## src/rtl/mem_access_unit.sv

```systemverilog
// Load/store sequencer between a multicycle datapath and a full-width data memory.
// Sub-word stores are read-modify-write; misaligned requests complete without touching memory.
module mem_access_unit #(
    parameter int XLEN    = 64,
    parameter int ADDR_W  = 32,
    parameter int MEM_LAT = 1
) (
    input  logic              CLK,
    input  logic              RESET,
    input  logic              req_valid,
    output logic              req_ready,
    input  logic              req_we,
    input  logic [1:0]        req_size,
    input  logic              req_unsigned,
    input  logic [ADDR_W-1:0] req_addr,
    input  logic [XLEN-1:0]   req_wdata,
    output logic              rsp_valid,
    output logic [XLEN-1:0]   rsp_rdata,
    output logic              rsp_misaligned,
    output logic [ADDR_W-1:0] mem_raddr,
    output logic [ADDR_W-1:0] mem_waddr,
    output logic [XLEN-1:0]   mem_wdata,
    output logic              mem_wr,
    input  logic [XLEN-1:0]   mem_rdata
);
    localparam int OFF_W = $clog2(XLEN / 8);
    localparam int CNT_W = (MEM_LAT > 1) ? $clog2(MEM_LAT) : 1;
    localparam logic [1:0]       FULL_SIZE = (XLEN == 64) ? 2'd3 : 2'd2;
    localparam logic [CNT_W-1:0] LAST_CNT  = CNT_W'(MEM_LAT - 1);

    typedef enum logic [1:0] {IDLE, RD_WAIT, WRITE, RESP} state_t;
    state_t state, next_state;

    logic [CNT_W-1:0]  wait_cnt;
    logic [ADDR_W-1:0] addr_q;
    logic [1:0]        size_q;
    logic              we_q;
    logic              unsigned_q;
    logic [XLEN-1:0]   wdata_q;
    logic [XLEN-1:0]   rdbuf;

    logic              accept;
    logic              req_misaligned;
    logic              rd_last;
    logic [OFF_W+2:0]  sh;
    logic [XLEN-1:0]   size_mask;
    logic [XLEN-1:0]   shifted;
    logic [XLEN-1:0]   load_val;
    logic [XLEN-1:0]   store_mask;
    logic              sign_bit;

    assign accept  = req_valid && req_ready;
    assign rd_last = (wait_cnt == LAST_CNT);

    always_comb begin
        case (req_size)
            2'd0:    req_misaligned = 1'b0;
            2'd1:    req_misaligned = req_addr[0];
            2'd2:    req_misaligned = |req_addr[1:0];
            default: req_misaligned = (XLEN == 32) || (|req_addr[2:0]);
        endcase
    end

    // NOTE: sequential state uses non-blocking assignments so every register samples pre-edge values.
    always_ff @(posedge CLK) begin
        if (!RESET) state <= IDLE;
        else        state <= next_state;
    end

    // NOTE: every always_comb output is given a default first so no latch is inferred.
    always_comb begin
        next_state = state;
        case (state)
            IDLE: begin
                if (accept) begin
                    if (req_misaligned)                          next_state = RESP;
                    else if (!req_we || req_size != FULL_SIZE)   next_state = RD_WAIT;
                    else                                         next_state = WRITE;
                end
            end
            RD_WAIT: if (rd_last) next_state = we_q ? WRITE : RESP;
            WRITE:   next_state = RESP;
            default: next_state = IDLE;
        endcase
    end

    always_comb begin
        req_ready = (state == IDLE) && RESET;
        rsp_valid = (state == RESP);
        mem_wr    = (state == WRITE) && RESET;
    end

    // Lane extraction and merge; the load value is taken from mem_rdata in the same
    // cycle it is captured into rdbuf, so the response register is ready on RESP entry.
    always_comb begin
        sh      = {addr_q[OFF_W-1:0], 3'b000};
        shifted = mem_rdata >> sh;
        case (size_q)
            2'd0:    begin size_mask = XLEN'(8'hFF);         sign_bit = shifted[7];      end
            2'd1:    begin size_mask = XLEN'(16'hFFFF);      sign_bit = shifted[15];     end
            2'd2:    begin size_mask = XLEN'(32'hFFFF_FFFF); sign_bit = shifted[31];     end
            default: begin size_mask = '1;                   sign_bit = shifted[XLEN-1]; end
        endcase
        load_val   = (shifted & size_mask) | ((sign_bit && !unsigned_q) ? ~size_mask : '0);
        store_mask = size_mask << sh;
        mem_wdata  = (size_q == FULL_SIZE) ? wdata_q
                   : (rdbuf & ~store_mask) | ((wdata_q << sh) & store_mask);
    end

    assign mem_raddr = {addr_q[ADDR_W-1:OFF_W], {OFF_W{1'b0}}};
    assign mem_waddr = mem_raddr;

    always_ff @(posedge CLK) begin
        if (!RESET) begin
            wait_cnt       <= '0;
            addr_q         <= '0;
            size_q         <= '0;
            we_q           <= 1'b0;
            unsigned_q     <= 1'b0;
            wdata_q        <= '0;
            rdbuf          <= '0;
            rsp_rdata      <= '0;
            rsp_misaligned <= 1'b0;
        end else begin
            wait_cnt <= (state == RD_WAIT && !rd_last) ? wait_cnt + 1'b1 : '0;
            if (accept) begin
                addr_q     <= req_addr;
                size_q     <= req_size;
                we_q       <= req_we;
                unsigned_q <= req_unsigned;
                wdata_q    <= req_wdata;
            end
            if (state == RD_WAIT && rd_last) rdbuf <= mem_rdata;
            // Only a misaligned accept jumps straight from IDLE to RESP; only loads leave RD_WAIT for RESP.
            if (state != RESP && next_state == RESP) begin
                rsp_misaligned <= (state == IDLE);
                rsp_rdata      <= (state == RD_WAIT) ? load_val : '0;
            end
        end
    end

endmodule
```

## config.mk

```make
export PLATFORM = ihp-sg13g2
export DESIGN_NAME = mem_access_unit
export DESIGN_NICKNAME = d
export VERILOG_FILES = /design/src/rtl/mem_access_unit.sv
export SDC_FILE = /design/constraint.sdc
export NUM_CORES = 1
export LEC_CHECK = 0
export ABC_AREA = 1
export BUFFER_PORTS_ARGS = -buffer_cell sg13g2_buf_4
export CAP_MARGIN = 25
export CORE_UTILIZATION = 40
export CTS_BUF_LIST = sg13g2_buf_4 sg13g2_buf_8 sg13g2_buf_16
export DETAILED_ROUTE_END_ITERATION = 8
export HOLD_SLACK_MARGIN = 0.12
export PLACE_DENSITY_LB_ADDON = 0.12
export SLEW_MARGIN = 0
export SYNTH_ARGS = -nofsm -noshare
export SYNTH_HDL_FRONTEND = slang
export SYNTH_SLANG_ARGS = --single-unit
```

## constraint.sdc

```tcl
create_clock -name CLK -period 2.4 [get_ports CLK]
set_input_delay 0.24 -clock CLK [delete_from_list [all_inputs] [get_ports CLK]]
set_output_delay 0.24 -clock CLK [all_outputs]
set_load 0.02 [all_outputs]
```

==> results of run 1 <==
## flip-flops by register name, summed over array words and instances (netlist names)
signal          cells
rdbuf              64
rsp_rdata          64
wdata_q            64
addr_q             32
size_q              2
state               2
rsp_misaligned      1
unsigned_q          1
wait_cnt            1
we_q                1
## timing repair
item / 4_1_cts / 5_1_grt
endpoints found under the setup margin: 0 / 37
gates resized for setup: 0 / 9
setup buffers: 0 / 3
hold buffers: 47 / 6
hold endpoints to repair: 47 / 6
## placed cells by master, fill, tap and decap left out, drive strengths merged, types with 11 or more instances in the layout
| cell type | n |
|---|---|
| a221oi | 13 |
| a21o | 11 |
| a21oi | 285 |
| nor2 | 55 |
| nand2b | 61 |
| a22oi | 78 |
| dlygate4sd3 | 53 |
| inv | 220 |
| nand3 | 100 |
| tiehi | 232 |
| o21ai | 323 |
| buf | 640 |
| nand2 | 369 |
| dfrbpq | 232 |
## layer usage
layer / share of wire (%) / routed length, microns / up-vias / GRT usage, %
Metal1: - / - / 7987 / -
Metal2: 46 / 39000 / 7215 / 28.0
Metal3: 48 / 40400 / 561 / 21.2
Metal4: 5.3 / 4460 / 37 / 0.319
Metal5: 0.55 / 464 / - / 0.136
## kinds of logic after synthesis
group	share of synthesized area (%)
and+or+nand+nor	18.8
other	0.0529
DFF	41.4
buffers and inverters	14.0
muxes	0.463
AOI/OAI and AO/OA	25.2
## cell type report
class | instances | area, sq um
Clock buffer | 41 | 1660
Fill cell | 4002 | 31200
Inverter | 220 | 1280
Multi-Input combinational cell | 1328 | 12200
Sequential cell | 232 | 11400
Tie cell | 239 | 1730
Timing Repair Buffer | 652 | 7830
## stage by stage
stage | hold WS (ns) | setup WS, ns | cell area, sq um | std cells | TNS [ns]
after floorplan | 0.266 | 0.960 | 29200 | 2267 | 0
after global placement | 0.283 | 0.396 | 33500 | 2614 | 0
after detailed placement | 0.282 | 0.315 | 33500 | 2615 | 0
after CTS | 0.121 | 0.0247 | 35900 | 2703 | 0
after global routing | 0.121 | -0.0198 | 36100 | 2712 | -0.0198
final | 0.148 | 0.153 | 36100 | 2712 | 0
## worst min-delay path, delay by kind of cell
family,cells,cell delay (ns)
compound gates,2,0.12
buf+inv,1,0.06
## power by group
| part | total (uW) | switching [uW] | internal [uW] |
|---|---|---|---|
| logic | 2570 | 1600 | 978 |
| clock network | 3430 | 1220 | 2210 |
| registers | 5780 | 153 | 5630 |
## worst paths after layout
kind,end,slack [ns]
setup reg to reg,rsp_rdata[43],0.36
hold / removal,wdata_q[30],0.15
hold reg to reg,rsp_rdata[0],0.29
setup / recovery,mem_wdata[58],0.15
==> run_results.csv, run 1 <==
group,metric,value,unit
timing,slew_headroom,87.6,%
layout,post-route-util,53.7,%
power,p_leak,2.16,uW
drt,totalWireLength,84.4,mm
die,design.die.area,88100,sq um
drt,routed-via-count,15800,
die,core_region_area,67200,sq um
layout,flow.area_growth_from_synthesis,31.5,%
drt,detail_route.iter0.violations,1082,
synth,ys_top_cells_by_count,"sg13g2_o21ai_1, sg13g2_nand2_1, sg13g2_a21oi_1",
timing,post-route-period-util,93.6,%
worst_setup_path,critPathBufInv,5,
min_path,timing.hold.worst.class,"in -> reg",
global_routing,antenna_violations_before_repair,0,
synth,synthMostInstantiatedCell,"sg13g2_o21ai_1",
synth,synth-seq-cells,232,
timing,worst_pin_slew,0.311,ns
die,tap-cell-count,0,
layout,nets,2878,
power,power.density_cell_area,327,nW/um^2
cts,cts-buffers-inserted,38,
worst_setup_path,crit_path_start_kind,"flop",
worst_setup_path,worst_path_max_delay_cell,"sg13g2_dfrbpq_2",
synth,syn-mean-instance-area,13.5,sq um
worst_setup_path,cp_cell_sequence,"buf_2 -> buf_1 -> buf_2 -> nand2_1 -> o21ai_1 -> nand2_1 -> o21ai_1 -> inv_1 -> a22oi_1 -> nand3_1 -> nand2_1 -> o21ai_1 -> buf_4",
synth,synthesis.area,27400,sq um
global_routing,grt_max_degree,9,
die,i_o_pin_cnt,363,
worst_setup_path,critPathCaptureType,"primary output",
synth,synthCells,2030,
worst_setup_path,crit_path_max_incr_delay,0.28,ns
min_path,worst_hold_path.num_cells,3,
cts,clockRootBuffer,"sg13g2_buf_8",
timing,finClkSkew,0.0134,ns
drt,wire_length_per_cell_after_detailed_routing,31.1,microns
run_status,outcome,"completed",
drt,drc,0,
worst_setup_path,timing.critical_path.fanout_max,8,
synth,post_synth_num_cell_types,35,
power,worst_ir_drop_on_vdd,0.0231,V
synth,yosysTopAreaCellShare,41.4,%
die,floorplan.rows,68,
place,gpl.final_weighted_congestion,0.607,
timing,number_of_max_fanout_violations_in_the_final_report,0,
timing,final_period_minus_worst_setup_slack,2.25,ns
power,total_power,11800,uW
worst_setup_path,timing.critical_path.depth,13,
cts,tritoncts,"built",
cts,clkSlewWorstSetupHoldPaths,0.03,ns
global_routing,grt_pass1_vias,16200,
job,cap_viol_max_count,0,
timing,fmax,0.445,GHz
worst_setup_path,timing.rr.start,"size_q[1]",
layout,drive_above_1_share,21.1,%
synth,yosysWarningCount,1,
global_routing,grt_overflow_total,0,
synth,synth_flop_cell,"sg13g2_dfrbpq_1",
cts,cts_sinks,232,
timing,grt_setup_unrepaired,"true",
worst_setup_path,crit_start,"addr_q[0]",
drt,drt_pass1_iterations,5,
worst_setup_path,worst_path_required,2.16,ns
global_routing,grt_pass1_wl,123,mm
synth,synth_area_leader_cell,"sg13g2_dfrbpq_1",
worst_setup_path,worst-endpoint-arrival,2.01,ns
min_path,worst_hold_startpoint,"req_wdata[30]",
place,hpwl,71.4,mm
cts,clock_path_buffers,3,
drt,ratio_of_routed_vias_to_standard_cells,5.83,
die,start_util,40.8,%
place,portBuffers,356,
layout,diodes,0,
synth,top_cells_by_area_in_the_synthesized_netlist,"sg13g2_dfrbpq_1, sg13g2_o21ai_1, sg13g2_a21oi_1",
worst_setup_path,worstSetupPathType,"reg -> out",
worst_setup_path,reg2regPathDepth,14,
worst_setup_path,gate_family_responsible_for_the_most_delay_along_the_worst_path,"buffers and inverters",
timing,finalMaxSlewViolations,0,
synth,synth.yosys.seq_area_share,41.4,%
timing,report.final.hold_viol_count,0,
die,dieWidth,297,microns
global_routing,grt_usage,12.3,%
drt,drt.antenna.violating_nets,0,
cts,cts-htree-levels,3,
timing,setup_viol,0,
die,die_height,297,microns
cts,worstSkewPairLatency,0.30,ns
Power figures use the tool's default switching activity.
==> run 2, diff against run 1 <==
- CORE_UTILIZATION: 40 -> 50
- SKIP_CTS_REPAIR_TIMING: default -> 1
==> run_results.csv, run 2 (synthesized netlist as in run 1, its figures left out) <==
group,metric,value,unit
job,cap_viol_max_count,0,
die,die_height,269,microns
layout,layout.cells.non_filler,2696,
power,power.density_cell_area,329,nW/um^2
global_routing,grt_overflow_total,0,
worst_setup_path,worst-endpoint-arrival,2.02,ns
run_status,outcome,"completed",
timing,finClkSkew,0.0143,ns
layout,nets,2862,
layout,top_library_cells_by_usage_in_the_layout_fill_and_taps_aside,"sg13g2_buf_4, sg13g2_o21ai_1, sg13g2_nand2_1",
drt,ratio_of_routed_vias_to_standard_cells,5.97,
die,i_o_pin_cnt,363,
timing,worst_pin_slew,0.433,ns
worst_setup_path,worst_path_required,2.16,ns
layout,biggestRegsByFlops,"rdbuf: 64 flops, rsp_rdata: 64 flops, wdata_q: 64 flops",
die,dieWidth,269,microns
cts,cts_sinks,232,
drt,drt_pass1_iterations,6,
timing,fmax,0.442,GHz
cts,cts-buffers-inserted,38,
die,core_region_area,53900,sq um
timing,holdWs,0.142,ns
global_routing,grt_pass1_vias,15900,
worst_setup_path,critPathCaptureType,"primary output",
worst_setup_path,crit_path_max_incr_delay,0.34,ns
drt,wire_length_per_cell_after_detailed_routing,30.5,microns
power,p_leak,1.37,uW
timing,number_of_max_fanout_violations_in_the_final_report,0,
die,tap-cell-count,0,
drt,detail_route.iter0.violations,1339,
cts,clkSlewWorstSetupHoldPaths,0.03,ns
timing,final.setup.worst_slack,0.136,ns
timing,finalSetupTns,0,ns
global_routing,grt_usage,14.4,%
die,floorplan.rows,61,
drt,routed-via-count,16100,
global_routing,grt_pass1_wl,119,mm
layout,diodes,0,
place,detailedPlace.worstSlack,0.412,ns
worst_setup_path,worstSetupPathType,"reg -> out",
cts,cts-htree-levels,3,
layout,final_common_cell,"sg13g2_buf_4",
place,gpl.final_weighted_congestion,0.613,
place,hpwl,69.1,mm
layout,flow.area_growth_from_synthesis,30.6,%
place,portBuffers,356,
timing,final_period_minus_worst_setup_slack,2.26,ns
global_routing,antenna_violations_before_repair,0,
worst_setup_path,worst_path_max_delay_cell,"sg13g2_a21oi_1",
cts,tritoncts,"built",
timing,finalMaxSlewViolations,0,
timing,post-route-period-util,94.3,%
timing,slew_headroom,82.7,%
place,placedCellCount,2617,
cts,clock_path_buffers,3,
timing,grt_setup_unrepaired,"false",
layout,post-route-util,66.5,%
worst_setup_path,cp_cell_sequence,"inv_8 -> nand2_2 -> inv_2 -> a22oi_1 -> inv_1 -> a21oi_1 -> inv_4 -> buf_1 -> a221oi_1 -> a21oi_1 -> buf_4",
worst_setup_path,crit_path_start_kind,"flop",
layout,drive_above_1_share,20.9,%
cts,clockRootBuffer,"sg13g2_buf_8",
cts,worstSkewPairLatency,0.31,ns
die,start_util,50.9,%
drt,totalWireLength,82.3,mm
worst_setup_path,critPathBufInv,6,
worst_setup_path,gate_family_responsible_for_the_most_delay_along_the_worst_path,"compound AO/OA/AOI/OAI gates",
power,worst_ir_drop_on_vdd,0.0234,V
drt,drc,0,
drt,drt.antenna.violating_nets,0,
timing,setup_viol,0,
die,design.die.area,72500,sq um
timing,report.final.hold_viol_count,0,
worst_setup_path,cp_common_cell,"sg13g2_a21oi_1",
global_routing,grt_max_degree,9,
min_path,timing.hold.worst.class,"in -> reg",
worst_setup_path,timing.critical_path.fanout_max,8,
[run 2: changes by cell type in the layout (fill, tap and decap cells not counted)]
| cell | change |
|---|---|
| sg13g2_buf_8 | +1 |
| sg13g2_buf_1 | +4 |
| sg13g2_inv_2 | +1 |
| sg13g2_dfrbpq_1 | +1 |
| sg13g2_nand2_1 | +2 |
| sg13g2_dfrbpq_2 | -1 |
| sg13g2_dlygate4sd3_1 | -15 |
| sg13g2_nand2_2 | -2 |
| sg13g2_buf_2 | -6 |
| sg13g2_inv_1 | -1 |
[run 2: report_power, final]
group | internal (uW) | switching (uW)
Combinational | 967 | 1610
Sequential | 5630 | 143
Clock | 2210 | 1220
Total | 8800 | 2970
[run 2: path summary, 6_finish.rpt]
path,end,slack [ns],depth (start not counted),start
worst max register to register,rsp_rdata[38],0.44,13,size_q[0]
worst max-delay path,mem_wdata[43],0.14,11,addr_q[2]
worst min-delay path,wdata_q[28],0.14,3,req_wdata[28]
worst min register to register,rdbuf[8],0.29,2,rdbuf[8]
[run 2: per-layer routing]
metal   routed length, microns  vias to the layer above  GRT usage (%)  share of wire, %
Metal5                     623                        -          0.176              0.76
Metal4                    5890                       52          0.842               7.2
Metal3                   38700                      777           24.6                47
Metal2                   37100                     7314           32.6                45
Metal1                       -                     7945              -                 -
[run 2: cell type report]
cell class	count	area [sq um]
timing repair buffer	636	7580
clock buffer	41	1660
inverter	220	1280
fill	2818	18100
sequential	232	11400
multi-input combinational	1328	12200
tie	239	1730
[run 2: metrics by stage]
step | cell area (sq um) | total power, uW
finish | 35800 | 11800
global route | 35800 | 12200
CTS | 35200 | 11700
detailed placement | 33500 | 8280
global placement | 33500 | 8240
floorplan | 29200 | 7370
[run 2: worst reg2reg max path, stage delays in order (launching register included)]
cell	delay, ns
sg13g2_dfrbpq_1	0.26
sg13g2_buf_1	0.21
sg13g2_nand2_1	0.27
sg13g2_nor2_2	0.20
sg13g2_inv_1	0.08
sg13g2_nor2_1	0.10
sg13g2_a21oi_2	0.05
sg13g2_nand2_2	0.05
sg13g2_nand3_1	0.12
sg13g2_buf_8	0.12
sg13g2_buf_1	0.18
sg13g2_nand2_2	0.07
sg13g2_nand2_2	0.05
sg13g2_a21oi_2	0.06
==> run 3, diff against run 2 <==
- RECOVER_POWER: default -> 25
==> run_results.csv, run 3 (synthesized netlist as in run 1, its figures left out) <==
group,metric,value,unit
run_status,outcome,"completed",
timing,number_of_max_fanout_violations_in_the_final_report,0,
global_routing,grt_overflow_total,0,
power,p_leak,1.38,uW
cts,clkSlewWorstSetupHoldPaths,0.03,ns
cts,worstSkewPairLatency,0.31,ns
place,gpl.final_weighted_congestion,0.613,
layout,diodes,0,
die,floorplan.rows,61,
worst_setup_path,worst-endpoint-arrival,2.03,ns
timing,finalMaxSlewViolations,0,
die,design.die.area,72500,sq um
drt,ratio_of_routed_vias_to_standard_cells,5.97,
die,start_util,50.9,%
cts,tritoncts,"built",
worst_setup_path,critPathCaptureType,"primary output",
layout,nets,2862,
timing,fmax,0.441,GHz
drt,wire_length_per_cell_after_detailed_routing,30.6,microns
place,placedCellCount,2617,
timing,final_period_minus_worst_setup_slack,2.27,ns
worst_setup_path,crit_path_start_kind,"flop",
layout,biggestRegsByFlops,"rdbuf: 64 flops, rsp_rdata: 64 flops, wdata_q: 64 flops",
layout,top_library_cells_by_usage_in_the_layout_fill_and_taps_aside,"sg13g2_buf_1, sg13g2_o21ai_1, sg13g2_nand2_1",
worst_setup_path,timing.critical_path.fanout_max,8,
drt,drt_pass1_iterations,5,
cts,clock_path_buffers,3,
cts,cts-buffers-inserted,38,
power,worst_ir_drop_on_vdd,0.0235,V
place,portBuffers,356,
die,dieWidth,269,microns
place,hpwl,69.1,mm
layout,flow.area_growth_from_synthesis,27.8,%
min_path,timing.hold.worst.class,"in -> reg",
global_routing,grt_max_degree,9,
global_routing,grt_pass1_wl,119,mm
timing,setup_viol,0,
job,cap_viol_max_count,0,
timing,post-route-period-util,94.5,%
timing,holdWs,0.143,ns
die,tap-cell-count,0,
global_routing,grt_usage,14.4,%
global_routing,antenna_violations_before_repair,0,
die,die_height,269,microns
drt,totalWireLength,82.4,mm
cts,cts-htree-levels,3,
global_routing,grt_pass1_vias,15900,
timing,finalSetupTns,0,ns
drt,routed-via-count,16100,
layout,layout.cells.non_filler,2696,
cts,clockRootBuffer,"sg13g2_buf_8",
die,core_region_area,53900,sq um
timing,grt_setup_unrepaired,"false",
layout,final_common_cell,"sg13g2_buf_1",
timing,slew_headroom,83.1,%
drt,drc,0,
layout,drive_above_1_share,17.0,%
power,total_power,11700,uW
drt,drt.antenna.violating_nets,0,
cts,cts_sinks,232,
drt,detail_route.iter0.violations,1454,
worst_setup_path,worstSetupPathType,"reg -> out",
timing,worst_pin_slew,0.424,ns
timing,finClkSkew,0.0149,ns
timing,report.final.hold_viol_count,0,
die,i_o_pin_cnt,363,
worst_setup_path,worst_path_required,2.16,ns
power,power.density_cell_area,334,nW/um^2
[run 3: cell count changes in the layout (fill, tap and decap cells not counted)]
cell / previous run / this run
sg13g2_buf_1: 234 / 339
sg13g2_buf_4: 357 / 252
[run 3: area by class of cell]
class	count	area [sq um]
inverters	220	1280
multi-input cells	1328	12200
flip-flops and latches	232	11400
fillers	2903	18800
clock buffers	41	1660
tie cells	239	1730
repair buffers	636	6820
[run 3: metal layers]
| metal | wire, microns | GRT usage, % |
|---|---|---|
| Metal4 | 5420 | 0.842 |
| Metal5 | 516 | 0.176 |
| Metal3 | 38900 | 24.6 |
| Metal2 | 37600 | 32.6 |
[run 3: worst max-delay path, stage by stage (launching register included)]
cell and delay (ns):
sg13g2_dfrbpq_1 0.26, sg13g2_buf_1 0.20, sg13g2_nand2_1 0.29, sg13g2_nor2_2 0.21, sg13g2_inv_1 0.08, sg13g2_nand2_1 0.20, sg13g2_nand2_1 0.11, sg13g2_o21ai_1 0.11
sg13g2_o21ai_1 0.13, sg13g2_buf_4 0.12
[run 3: power by group]
| group | internal (uW) | total, uW | switching [uW] |
|---|---|---|---|
| registers | 5630 | 5770 | 139 |
| logic | 907 | 2520 | 1610 |
| clock network | 2210 | 3440 | 1230 |
[run 3: metrics by stage]
step	setup WS, ns	util, %	cell area [sq um]
global placement	0.440	62.2	33500
floorplan	0.960	-	29200
CTS	0.0659	65.3	35200
detailed placement	0.412	62.2	33500
global route	0.00465	65.0	35100
finish	0.132	65.0	35100
[run 3: worst paths after layout]
check | start | to | slack (ns) | cells after the start
max | size_q[0] | mem_wdata[61] | 0.13 | 9
min reg2reg | rsp_rdata[4] | rsp_rdata[4] | 0.29 | 2
max reg2reg | state[0] | rsp_rdata[62] | 0.40 | 10
min | req_wdata[28] | wdata_q[28] | 0.14 | 3
